### config.mk
export PLATFORM = asap7
export DESIGN_NAME = prod_accumulator
export DESIGN_NICKNAME = d
export VERILOG_FILES = /design/src/rtl/prod_accumulator.sv
export SDC_FILE = /design/constraint.sdc
export NUM_CORES = 1
export LEC_CHECK = 0
export BUFFER_PORTS_ARGS = -buffer_cell BUFx2_ASAP7_75t_R
export CELL_PAD_IN_SITES_DETAIL_PLACEMENT = 2
export CELL_PAD_IN_SITES_GLOBAL_PLACEMENT = 2
export CORE_MARGIN = 1.5
export CORE_UTILIZATION = 31
export CORNER = TC
export CTS_BUF_LIST = BUFx16f_ASAP7_75t_R
export CTS_CLUSTER_SIZE = 14
export DETAILED_ROUTE_END_ITERATION = 10
export PLACE_DENSITY_LB_ADDON = 0.1
export SETUP_SLACK_MARGIN = 15.0
export SLEW_MARGIN = 20
export SYNTH_ARGS = -nofsm -noshare
export SYNTH_HDL_FRONTEND = slang
export SYNTH_SLANG_ARGS = --single-unit
### constraint.sdc
# times in ps, capacitances in fF
create_clock -name clk -period 740 [get_ports clk]
set_input_delay 222 -clock clk [delete_from_list [all_inputs] [get_ports clk]]
set_output_delay 222 -clock clk [all_outputs]
set_load 0.5 [all_outputs]
### src/rtl/prod_accumulator.sv
// prod_accumulator: sums N_TERMS unsigned 8-bit products per frame into a
// saturating ACC_W-bit accumulator and presents the result with a
// valid/ready handshake.
//
// Ports:
//   clk        - clock, all state changes on the rising edge
//   rst        - synchronous active-high reset (highest priority)
//   clear      - synchronous frame abort (beats over both handshakes)
//   in_valid   - upstream product valid
//   in_ready   - block accepts a product this cycle (decoded from state)
//   in_prod    - unsigned 8-bit product
//   out_valid  - frame result valid
//   out_ready  - downstream accepts the result
//   out_sum    - saturated frame sum
//   out_ovf    - saturation occurred in the frame
module prod_accumulator #(
  parameter int unsigned ACC_W   = 12,
  parameter int unsigned N_TERMS = 4
) (
  input  logic             clk,
  input  logic             rst,
  input  logic             clear,
  input  logic             in_valid,
  output logic             in_ready,
  input  logic [7:0]       in_prod,
  output logic             out_valid,
  input  logic             out_ready,
  output logic [ACC_W-1:0] out_sum,
  output logic             out_ovf
);

  localparam int unsigned CNT_W = 4;
  localparam int unsigned SUM_W = ACC_W + 1;
  localparam logic [CNT_W-1:0] LAST_TERM = CNT_W'(N_TERMS - 1);

  typedef enum logic {
    ST_ACC  = 1'b0,
    ST_HOLD = 1'b1
  } state_t;

  state_t           state;
  logic [ACC_W-1:0] acc;
  logic [CNT_W-1:0] cnt;
  logic             ovf;

  logic [SUM_W-1:0] sum_wide;
  logic             sum_over;
  logic [ACC_W-1:0] sum_sat;
  logic             accept;

  // One extra bit catches the carry out of the accumulator; clamp on carry.
  always_comb begin
    sum_wide = {1'b0, acc} + SUM_W'(in_prod);
    sum_over = sum_wide[ACC_W];
    sum_sat  = sum_over ? {ACC_W{1'b1}} : sum_wide[ACC_W-1:0];
  end

  assign in_ready = (state == ST_ACC);
  assign accept   = in_valid && in_ready;

  // Frame FSM with datapath; rst > clear > handshakes.
  always_ff @(posedge clk) begin
    if (rst) begin
      state     <= ST_ACC;
      acc       <= '0;
      cnt       <= '0;
      ovf       <= 1'b0;
      out_sum   <= '0;
      out_ovf   <= 1'b0;
      out_valid <= 1'b0;
    end else if (clear) begin
      state     <= ST_ACC;
      acc       <= '0;
      cnt       <= '0;
      ovf       <= 1'b0;
      out_valid <= 1'b0;
    end else begin
      case (state)
        ST_ACC: begin
          if (accept) begin
            acc <= sum_sat;
            cnt <= cnt + CNT_W'(1);
            ovf <= ovf | sum_over;
            // Final term: publish the result and present it next cycle.
            if (cnt == LAST_TERM) begin
              out_sum   <= sum_sat;
              out_ovf   <= ovf | sum_over;
              out_valid <= 1'b1;
              state     <= ST_HOLD;
            end
          end
        end
        ST_HOLD: begin
          if (out_ready) begin
            acc       <= '0;
            cnt       <= '0;
            ovf       <= 1'b0;
            out_valid <= 1'b0;
            state     <= ST_ACC;
          end
        end
        default: state <= ST_ACC;
      endcase
    end
  end

endmodule

==> summary.txt, run 1 <==
STA
  – Final hold violations: 0
  – Setup TNS: 0 ps
  – Final worst-path cycle share: 61.65%
  – Final setup violation count: 0
  – Clk_skew: 2.361 ps
  – Max Fclk: 2192 MHz
  – Relative slew slack: 56.17%
  – Hold Worst Slack: 58.89 ps
  – RSZ-0062 raised after global routing: no
  – Worst-margin pin slew: 140.3 ps
  – Max-slew violations: 0
  – Fin crit period: 456.2 ps

Synthesis
  – Cell variety after synth: 32
  – Synthesized area: 28.40 sq um
  – FF+latch count, synth: 32
  – Mapped Cells: 224
  – Avg Inst Size Synth: 0.1268 sq um
  – Mapped Nets: 238
  – Sequential-to-total area share from yosys stat: 32.85%
  – Synthesis warning total: 1

Placement
  – GPL Wtd Cong: 0.5237
  – PortBufs: 27
  – Post-DP Area: 31.90 sq um
  – Placed cell count: 315
  – Post-DP HPWL: 486.2 microns

Layout
  – Share of cells above drive strength 1: 40.32%
  – Antenna Cells: 0
  – P&R area growth vs syn: 18.48%
  – Post-route insts no fill: 323
  – Layout Utilization: 37.26%
  – Fin area: 33.65 sq um
  – Nets: 266

Clocking
  – CTS Sinks: 32
  – Cts bufs inserted: 5
  – Clock latency on the worst-skew pair: 39 ps
  – Clock buffer depth: 2
  – Post-CTS setup buffers: 0
  – H-tree depth: 2
  – Clk pin slew, worst setup/hold paths: 10 ps
  – Root buf cell: BUFx16f
  – # resized after CTS: 0
  – Hold_buf cts: 0
  – CTS tree: done

Routing
  – Detail Route Antenna Nets: 0
  – Initial DRC Count: 44
  – Vias: 1,933
  – Detail-routed via count per cell: 5.985
  – Routed WL: 605 microns
  – DRC viols: 0
  – First-pass DRT Iterations: 4
  – Routed WL per cell: 1.873 microns

Critical path
  – Slowest cell delay on critical path: 39 ps
  – Critical Path AT: 485 ps
  – Startpoint types: input port
  – Crit path max-delay family: simple AND/OR/NAND/NOR gates
  – CP Cell Sequence: BUFx2 > NAND2x1 > FAx1 > MAJx2 > OA21x2 > OA31x2 > NAND2x2 > AND3x1 > AOI211x1
  – Critical Path Start: in_prod[0]
  – CP Class: in2reg
  – Crit path max fanout: 12
  – Worst Path Required: 768 ps
  – Reg-to-Reg Start: state
  – Slowest CP cell: MAJx2
  – Crit path capture type: flop
  – Worst Path Buf+Inv: 1

Global route
  – Total congestion overflow: 0
  – Largest net degree at the start of global routing: 17
  – Total GRT Usage: 4.705%
  – Vias in the first global route: 2,049
  – First-pass GRT wire length: 981 microns

Floorplanning
  – Initial Util: 31.44%
  – Core Area: 90.32 sq um
  – Die ar.: 158.0 sq um
  – Top Ports: 28
  – Row cnt: 35
  – Die height: 12.57 microns
  – Chip width: 12.57 microns

Run
  – Max Cap Violations: 0

Power and ir drop
  – Power Density: 4146 nW/um^2
  – Seq pwr share: 38.5%
  – Logic pwr share: 11.9%
  – Clk network pwr share: 49.6%
  – Leak: 30.82 nW
  – Internal: 0.0001083 W
  – Sw Share: 22.35%
  – Worst IR Drop VDD: 1.504 mV
  – P_sw: 0.00003118 W

Min path
  – Worst Hold Class: reg2reg
  – Hold Crit Start: out_ovf

Status
  – Outcome: completed
==> worst register-to-register path: stages, from the launching register on <==
cell,delay (ps)
DFFHQNx1,69
NAND2x1,81
OR5x1,59
OR2x2,46
AO21x1,36
OA211x2,30
==> per-stage QoR <==
| stage | worst slack (ps) | power (W) |
|---|---|---|
| finish | 283.8 | 0.0001395 |
| global route | 273.2 | 0.0001430 |
| CTS | 282.8 | 0.0001410 |
| detailed placement | 238.9 | 0.00007160 |
| global placement | 242.3 | 0.00007163 |
| floorplan | 282.3 | 0.00006793 |
==> layer usage <==
layer / routed length (microns) / GRT usage [%] / share of wire (%)
M2: 260 / 10.12 / 43
M4: 21 / 1.547 / 3.5
M6: 0 / 0 / 0
M7: 0 / 0 / 0
M5: 19 / 1.187 / 3.1
M3: 303 / 9.842 / 50
==> cell usage after synthesis (all sizes together) <==
master  instances  area share [%]
DFFHQN         32              33
INV            32             5.0
AO21           18             5.5
NAND2          14             4.5
OA21           14             5.0
AND2           13             4.2
OR2            12             3.7
AND3           11             3.4
XNOR2          11             6.3
NOR2            8             2.5
OA211           8             3.3
AOI21           7             2.9
AOI211          6             3.7
BUF             6             1.8
AND4            5             1.8
MAJ             5             2.3
AO32            3             1.2
OR3             3            0.92
XOR2            3             1.7
AO221           2             1.0
AO22            2            0.92
NOR3            2             1.1
OA31            2             1.5
OAI21           2            0.82
AO211           1            0.82
FA              1            0.72
OR5             1            0.41
==> final timing paths <==
check | end | slack [ps] | depth (start not counted)
setup reg to reg | out_sum[8] | 404 | 5
setup / recovery | out_sum[0] | 284 | 9
hold reg to reg | out_ovf | 59 | 1
hold / removal | out_ovf | 59 | 1
==> layout make-up <==
class                           instances  area, sq um
Timing Repair Buffer                   27        1.968
Clock inverter                          3       0.1458
Clock buffer                            5        1.604
Multi-Input combinational cell        154        17.15
Fill cell                             549        56.67
Inverter                               32        1.414
Sequential cell                        32        9.331
Tap cell                               70        2.041
==> state kept, by name, summed over array words and instances, names as in the netlist <==
| signal | cells |
|---|---|
| cnt | 4 |
| acc | 12 |
| ovf | 1 |
| out_sum | 12 |
| state | 1 |
| out_valid | 1 |
| out_ovf | 1 |
==> kinds of logic after synthesis <==
group / Yosys count / synth area share, %
compound gates: 65 / 26.80
xor+xnor: 14 / 8.008
fa+ha+maj: 6 / 3.029
buf+inv: 38 / 6.776
flops: 32 / 32.85
simple gates: 69 / 22.54
==> cell usage in the layout, fill, tap and decap left out, types with 5 or more instances in the layout <==
cell and n:
AND2x2 12, AND3x1 11, AND4x1 5, AO21x1 18, AOI211x1 6, AOI21x1 7
BUFx16f 5, BUFx2 27, DFFHQNx1 32, INVx1 33, MAJx2 5, NAND2x1 13
NOR2x1 8, OA211x2 8, OA21x2 14, OR2x2 12, XNOR2x2 9
==> power by group through the flow <==
stage               logic (W)  clock network [W]  registers (W)
finish              0.0000166          0.0000693      0.0000537
global route        0.0000176          0.0000717      0.0000537
CTS                 0.0000168          0.0000704      0.0000537
detailed placement  0.0000168                  0      0.0000548
global placement    0.0000168                  0      0.0000548
floorplan           0.0000133                  0      0.0000547
Power figures use the tool's default switching activity.
==> run 2: changes to the inputs <==
--- a/config.mk
+++ b/config.mk
@@ -5,6 +5,7 @@
 export SDC_FILE = /design/constraint.sdc
 export NUM_CORES = 1
 export LEC_CHECK = 0
+export ABC_AREA = 1
 export BUFFER_PORTS_ARGS = -buffer_cell BUFx2_ASAP7_75t_R
 export CELL_PAD_IN_SITES_DETAIL_PLACEMENT = 2
 export CELL_PAD_IN_SITES_GLOBAL_PLACEMENT = 2
==> constraint.sdc (replaced) <==
# times in ps, capacitances in fF
create_clock -name clk -period 385 [get_ports clk]
set_input_delay 115.5 -clock clk [delete_from_list [all_inputs] [get_ports clk]]
set_output_delay 115.5 -clock clk [all_outputs]
set_load 0.5 [all_outputs]
==> run 2 against run 1 <==
Synthesized cell count up 17%; worst setup slack worse by 230 ps; sequential cell count unchanged; global-route usage up 0.12 points; clock skew down 0.48 ps; highest routed layer unchanged; power up 100%; combinational power up 120%; critical path depth up 2; final area up 9.6%; register-to-register slack worse by 330 ps; non-clock buffer count up 6; area after synthesis up 9.8%.
==> summary.txt, run 2 <==
Synthesis
  – Mapped Nets: 276 (was 238)
  – Synth area leader: DFFHQNx1 (unchanged)
  – Synth area leaders: DFFHQNx1 30%, AOI21x1 10%, NAND2x1 8.4% (was DFFHQNx1 33%, AO21x1 5.5%, XNOR2x2 5.1%)
  – Post-synth top area share: 29.93% (was 32.85%)
  – Sequential-to-total area share from yosys stat: 29.93% (was 32.85%)
  – Post-synthesis xor/xnor area fraction: 6.688% (was 8.008%)
  – Synthesized area: 31.17 sq um (was 28.40 sq um)
  – FF+latch count, synth: 32 (unchanged)
  – Post-synthesis compound-gate area fraction: 25.07% (was 26.80%)
  – Synthesized-area fraction occupied by adder cells: 0.6548% (was 3.029%)
  – Synthesis warning total: 1 (unchanged)
  – Mapped Cells: 262 (was 224)
  – Synth Flop Type: DFFHQNx1 (unchanged)
  – Avg Inst Size Synth: 0.1190 sq um (was 0.1268 sq um)
  – Top post-synthesis cells by count: 50 x INVx1, 32 x DFFHQNx1, 30 x NAND2x1 (was 32 x DFFHQNx1, 31 x INVx1, 18 x AO21x1)
  – Most common cell in the synthesized netlist: INVx1 (was DFFHQNx1)
  – Largest family of logic cells by synthesized area: simple AND/OR/NAND/NOR gates (was compound AO/OA/AOI/OAI gates)
  – Cell variety after synth: 29 (was 32)
  – Simple-gate area share of the yosys netlist: 27.78% (was 22.54%)
  – Post-synth ARST share: 0% (unchanged)

Clocking
  – Post-CTS setup buffers: 0 (unchanged)
  – Hold_buf cts: 0 (unchanged)
  – Clock latency on the worst-skew pair: 40 ps (was 39 ps)
  – CTS tree: done (unchanged)
  – H-tree depth: 2 (unchanged)
  – Cts bufs inserted: 5 (unchanged)
  – # resized after CTS: 0 (unchanged)
  – Clock buffer depth: 2 (unchanged)
  – Clk pin slew, worst setup/hold paths: 10 ps (about the same)
  – Root buf cell: BUFx16f (unchanged)
  – CTS Sinks: 32 (unchanged)

Power and ir drop
  – Worst IR Drop VDD: 1.912 mV (was 1.504 mV)
  – Power Density: 7574 nW/um^2 (was 4146 nW/um^2)
  – Leak: 32.69 nW (was 30.82 nW)

STA
  – Fin crit period: 331.1 ps
  – Final setup violation count: 0 (unchanged)
  – RSZ-0062 raised after global routing: no (unchanged)
  – Max-slew violations: 0 (unchanged)
  – Relative slew slack: 69.37% (was 56.17%)
  – Hold Worst Slack: 58.85 ps (was 58.89 ps)
  – Final hold violations: 0 (unchanged)
  – Final worst-path cycle share: 86.00%
  – Worst-margin pin slew: 98.01 ps (was 140.3 ps)
  – Setup TNS: 0 ps (unchanged)
  – Max Fclk: 3020 MHz
  – Clk_skew: 1.881 ps (was 2.361 ps)

Routing
  – Vias: 2,048 (was 1,933)
  – Detail-routed via count per cell: 5.565 (was 5.985)
  – DRC viols: 0 (unchanged)
  – Detail Route Antenna Nets: 0 (unchanged)
  – First-pass DRT Iterations: 2 (was 4)
  – Routed WL: 625 microns (was 605 microns)
  – Initial DRC Count: 14 (was 44)
  – Routed WL per cell: 1.698 microns (was 1.873 microns)

Critical path
  – CP Class: in2reg (unchanged)
  – Worst Setup EP: out_sum[2] (was out_sum[0])
  – Critical Path AT: 364 ps (was 485 ps)
  – Reg-to-Reg Start: acc[0] (was state)
  – Depth of the most critical reg-to-reg path: 11 (was 5)
  – Critical Path Start: in_prod[0] (unchanged)
  – R2r endpoint: ovf (was out_sum[8])
  – Startpoint types: input port (unchanged)
  – Crit path max fanout: 5 (was 12)
  – Reg2reg setup slack: 70 ps (was 404 ps)
  – Slowest cell delay on critical path: 34 ps (was 39 ps)
  – CP dominant cell by count: OAI21x1
  – Worst Path Required: 418 ps (was 768 ps)
  – Crit path capture type: flop (unchanged)
  – Slowest CP cell: AND3x2 (was MAJx2)
  – CP Cell Sequence: BUFx2 > NAND2x1 > FAx1 > INVx1 > NOR2x1 > OAI21x1 > OAI21x1 > NAND3x2 > BUFx3 > AND3x2 > NOR2x2 (was BUFx2 > NAND2x1 > FAx1 > MAJx2 > OA21x2 > OA31x2 > NAND2x2 > AND3x1 > AOI211x1)

Global route
  – Vias in the first global route: 2,185 (was 2,049)
  – Largest net degree at the start of global routing: 14 (was 17)
  – First-pass GRT wire length: 1.019 mm (was 981 microns)
  – Total GRT Usage: 4.824% (was 4.705%)
  – Total congestion overflow: 0 (unchanged)

Layout
  – Regs by FF count: acc: 12 flops, out_sum: 12 flops, cnt: 4 flops (unchanged)
  – P&R area growth vs syn: 18.34% (was 18.48%)
  – Fillers: 619 (was 549)
  – Commonest non-fill, non-tap cell in the layout: INVx1 (unchanged)
  – Nets: 309 (was 266)
  – Commonest non-fill, non-tap cells in the layout: 50 x INVx1, 32 x DFFHQNx1, 30 x NAND2x1 (was 33 x INVx1, 32 x DFFHQNx1, 27 x BUFx2)
  – Area of the multi-input gates: 18.76 sq um (was 17.15 sq um)
  – Antenna Cells: 0 (unchanged)
  – Share of cells above drive strength 1: 29.39% (was 40.32%)
  – Register Area: 9.331 sq um (unchanged)

Placement
  – PortBufs: 27 (unchanged)
  – GPL Wtd Cong: 0.5174 (was 0.5237)
  – Post-DP HPWL: 507.2 microns (was 486.2 microns)

Floorplanning
  – Row cnt: 36 (was 35)
  – Core Area: 97.10 sq um (was 90.32 sq um)
  – Die height: 13.03 microns (was 12.57 microns)
  – Die ar.: 169.7 sq um (was 158.0 sq um)
  – Initial Util: 32.10% (was 31.44%)
  – Top Ports: 28 (unchanged)
  – Chip width: 13.03 microns (was 12.57 microns)

Run
  – Max Cap Violations: 0 (unchanged)

Min path
  – Worst Hold Class: reg2reg (unchanged)
  – Hold Crit Start: ovf (was out_ovf)

Status
  – Outcome: completed (unchanged)
run 2: cell count changes after synthesis, moves of 9 or more:
cell	change
NOR2x1	+21
AOI21x1	+20
NAND2x1	+17
OR2x2	-12
OAI21x1	+13
INVx1	+19
AND3x1	-9
run 2: per-layer routing:
layer	wire length (microns)	global-route usage [%]	vias up
M1	-	-	878
M6	0	0	0
M7	0	0	-
M3	306	10.02	45
M2	272	10.30	1101
M5	21	1.470	0
M4	24	1.596	24
run 2: worst min path at each step:
stage               depth (start not counted)  end
finish                                      1  ovf
detailed placement                          1  ovf
global placement                            1  ovf
floorplan                                   1  ovf
CTS                                         1  ovf
global route                                1  ovf
run 2: critical path: cells and delay by family:
family	cells	cell delay (ps)
fa+ha+maj	1	21
simple gates	5	106
compound gates	2	53
buf+inv	3	66
run 2: logic make-up (layout without fill, tap and decap cells):
| group | after synthesis | count (layout) |
|---|---|---|
| xor+xnor | 13 | 13 |
| flops | 32 | 32 |
| fa+ha+maj | 1 | 1 |
| compound gates | 70 | 70 |
| simple gates | 86 | 86 |
| buf+inv | 60 | 94 |
run 2: cell type report:
cell class	count	area share, %
Inverter	53	6.443
Timing Repair Buffer	33	6.759
Clock inverter	3	0.5929
Sequential cell	32	25.30
Tap cell	72	5.692
Clock buffer	5	4.348
Multi-Input combinational cell	170	50.87
run 2: where the power goes:
part	total, W	switching, W	leakage, nW	internal, W
Clock	0.000140	0.0000471	2.79	0.0000924
Combinational	0.0000371	0.0000227	22.9	0.0000143
Sequential	0.000103	0.00000129	7.03	0.000101
Total	0.000279	0.0000711	32.7	0.000208
run 2: metrics by stage:
| stage | worst slack (ps) | power [W] | cells | cell area (sq um) | util (%) |
|---|---|---|---|---|---|
| detailed placement | 8.216 | 0.0001427 | 360 | 35.06 | 36.11 |
| global placement | 10.15 | 0.0001427 | 360 | 35.06 | 36.11 |
| CTS | 52.91 | 0.0002828 | 368 | 36.89 | 37.99 |
| floorplan | 46.28 | 0.0001355 | 262 | 31.17 | - |
| global route | 38.22 | 0.0002871 | 368 | 36.89 | 37.99 |
| finish | 53.91 | 0.0002794 | 368 | 36.89 | 37.99 |
==> run 3: changes to the inputs <==
--- a/config.mk
+++ b/config.mk
@@ -5,7 +5,6 @@
 export SDC_FILE = /design/constraint.sdc
 export NUM_CORES = 1
 export LEC_CHECK = 0
-export ABC_AREA = 1
 export BUFFER_PORTS_ARGS = -buffer_cell BUFx2_ASAP7_75t_R
 export CELL_PAD_IN_SITES_DETAIL_PLACEMENT = 2
 export CELL_PAD_IN_SITES_GLOBAL_PLACEMENT = 2
==> run 3 against run 2 <==
Count of clock-buffer cells in the layout stayed put; non-clock buffer count is 4 lower; final area is 8.3% lower; final cell count is 12% lower.
==> summary.txt, run 3 (same netlist as run 1, synthesis figures left out) <==
Routing
  – Detail Route Antenna Nets: 0 (unchanged)
  – Initial DRC Count: 12 (was 14)
  – DRC viols: 0 (unchanged)
  – Detail-routed via count per cell: 6.120 (was 5.565)
  – WL M4: 24 microns (unchanged)
  – Vias: 1,989 (was 2,048)
  – Routed WL per cell: 1.911 microns (was 1.698 microns)
  – DR WL M3: 311 microns (was 306 microns)
  – Routed WL: 621 microns (was 625 microns)
  – Post-route M2 wirelength: 265 microns (was 272 microns)
  – First-pass DRT Iterations: 2 (unchanged)

Clocking
  – # resized after CTS: 0 (unchanged)
  – Root buf cell: BUFx16f (unchanged)
  – Hold_buf cts: 0 (unchanged)
  – Clock latency on the worst-skew pair: 40 ps (about the same)
  – CTS Sinks: 32 (unchanged)
  – Cts bufs inserted: 5 (unchanged)
  – Post-CTS setup buffers: 0 (unchanged)
  – Clk pin slew, worst setup/hold paths: 10 ps (about the same)
  – Clock buffer depth: 2 (unchanged)
  – H-tree depth: 2 (unchanged)
  – CTS tree: done (unchanged)

Global route
  – M2 GRT Util: 10.41% (was 10.30%)
  – M4 Resource Use GR: 1.547% (was 1.596%)
  – Vias in the first global route: 2,052 (was 2,185)
  – Total congestion overflow: 0 (unchanged)
  – M3 usage: 10.07% (was 10.02%)
  – Largest net degree at the start of global routing: 16 (was 14)
  – First-pass GRT wire length: 998 microns (was 1.019 mm)
  – GRT busiest layer: M2 (unchanged)
  – Total GRT Usage: 4.832% (was 4.824%)

Critical path
  – CP Class: in2reg (unchanged)
  – Crit path max fanout: 8 (was 5)
  – Slowest CP cell: MAJx2 (was AND3x2)
  – Depth of the most critical reg-to-reg path: 9 (was 11)
  – Critical Path AT: 375 ps (was 364 ps)
  – Cell count along the critical path: 9 (was 11)
  – Worst Path Required: 417 ps (was 418 ps)
  – CP Cell Sequence: BUFx2 > INVx1 > FAx1 > MAJx2 > OA21x2 > OA31x2 > AND2x4 > OR3x1 > OA211x2 (was BUFx2 > NAND2x1 > FAx1 > INVx1 > NOR2x1 > OAI21x1 > OAI21x1 > NAND3x2 > BUFx3 > AND3x2 > NOR2x2)
  – Worst Path Buf+Inv: 2 (was 3)
  – Startpoint types: input port (unchanged)
  – Crit path capture type: flop (unchanged)
  – Slowest cell delay on critical path: 38 ps (was 34 ps)
  – Crit path max-delay family: compound AO/OA/AOI/OAI gates (was simple AND/OR/NAND/NOR gates)
  – Reg2reg setup slack: 50 ps (was 70 ps)

Layout
  – Register Area: 9.331 sq um (unchanged)
  – Share of cells above drive strength 1: 40.78% (was 29.39%)
  – Antenna Cells: 0 (unchanged)
  – Area of the multi-input gates: 17.15 sq um (was 18.76 sq um)
  – Regs by FF count: acc: 12 flops, out_sum: 12 flops, cnt: 4 flops (unchanged)
  – Nets: 268 (was 309)
  – Commonest non-fill, non-tap cell in the layout: INVx1 (unchanged)
  – Fillers: 540 (was 619)
  – Layout Utilization: 37.45% (was 37.99%)
  – Commonest non-fill, non-tap cells in the layout: 33 x INVx1, 32 x DFFHQNx1, 27 x BUFx2 (was 50 x INVx1, 32 x DFFHQNx1, 30 x NAND2x1)
  – P&R area growth vs syn: 19.10% (was 18.34%)

STA
  – Worst-margin pin slew: 83.10 ps (was 98.01 ps)
  – Setup TNS: 0 ps (unchanged)
  – Hold Worst Slack: 58.72 ps (was 58.85 ps)
  – Final worst-path cycle share: 89.00% (was 86.00%)
  – Relative slew slack: 74.03% (was 69.37%)
  – Clk_skew: 2.504 ps (was 1.881 ps)
  – RSZ-0062 raised after global routing: no (unchanged)
  – Max Fclk: 2918 MHz (was 3020 MHz)
  – Max-slew violations: 0 (unchanged)
  – Final hold violations: 0 (unchanged)
  – Fin crit period: 342.7 ps (was 331.1 ps)
  – Final WS setup: 42.35 ps (was 53.91 ps)
  – Final setup violation count: 0 (unchanged)

Power and ir drop
  – Power Density: 7977 nW/um^2 (was 7574 nW/um^2)
  – Worst IR Drop VDD: 3.043 mV (was 1.912 mV)
  – Tot Pwr: 0.0002698 W (was 0.0002794 W)
  – Leak: 31.03 nW (was 32.69 nW)

Floorplanning
  – Die height: 12.57 microns (was 13.03 microns)
  – Chip width: 12.57 microns (was 13.03 microns)
  – Row cnt: 35 (was 36)
  – Die ar.: 158.0 sq um (was 169.7 sq um)
  – Core Area: 90.32 sq um (was 97.10 sq um)
  – Initial Util: 31.44% (was 32.10%)
  – Top Ports: 28 (unchanged)

Min path
  – Worst Hold Class: reg2reg (unchanged)
  – Hold path depth: 1 (unchanged)

Placement
  – Post-DP HPWL: 495.6 microns (was 507.2 microns)
  – GPL Wtd Cong: 0.4999 (was 0.5174)
  – DP Worst Slack: 3.881 ps (was 8.216 ps)
  – PortBufs: 27 (unchanged)

Run
  – Max Cap Violations: 0 (unchanged)

Status
  – Outcome: completed (unchanged)
[run 3: cell types whose count changed in the layout (fill, tap and decap cells not counted), moves of 9 or more]
cell,previous run,this run
NOR2x1,29,8
AOI21x1,27,7
AND3x1,2,11
OR2x2,0,12
INVx1,50,33
NAND2x1,30,13
OAI21x1,15,2
[run 3: area by class of cell]
type	count	area share, %
clock buffers	5	4.741
clock inverters	3	0.4310
inverters	32	4.181
multi-input cells	154	50.69
flip-flops and latches	32	27.59
well taps	70	6.034
repair buffers	29	6.336
[run 3: worst reg2reg max path: stages, from the launching register on]
cell,delay (ps)
DFFHQNx1,64
INVx1,19
NAND2x1,20
FAx1,27
MAJx2,39
OA21x2,27
OA31x2,38
AND2x4,30
OR3x1,29
OA211x2,35
[run 3: power breakdown]
part           switching [W]  internal, W  leakage, nW
Clock              0.0000433    0.0000910         2.66
Sequential        0.00000153     0.000102         7.03
Combinational      0.0000163    0.0000159         21.3
[run 3: final timing paths]
kind	endpoint	start
max reg2reg	out_sum[11]	acc[0]
min	out_sum[0]	out_sum[0]
max	out_sum[11]	in_prod[1]
min reg2reg	out_sum[0]	out_sum[0]
[run 3: stage by stage]
step | cell area [sq um] | cells
global route | 33.83 | 325
CTS | 33.83 | 325
global placement | 32.08 | 317
finish | 33.83 | 325
floorplan | 28.40 | 224
detailed placement | 32.08 | 317
[run 3: metal layers]
| metal | part of all wire (%) | vias up |
|---|---|---|
| M4 | 3.9 | 24 |
| M3 | 50 | 43 |
| M1 | - | 815 |
| M2 | 43 | 1107 |
| M5 | 3.2 | 0 |
| M6 | 0 | 0 |
| M7 | 0 | - |
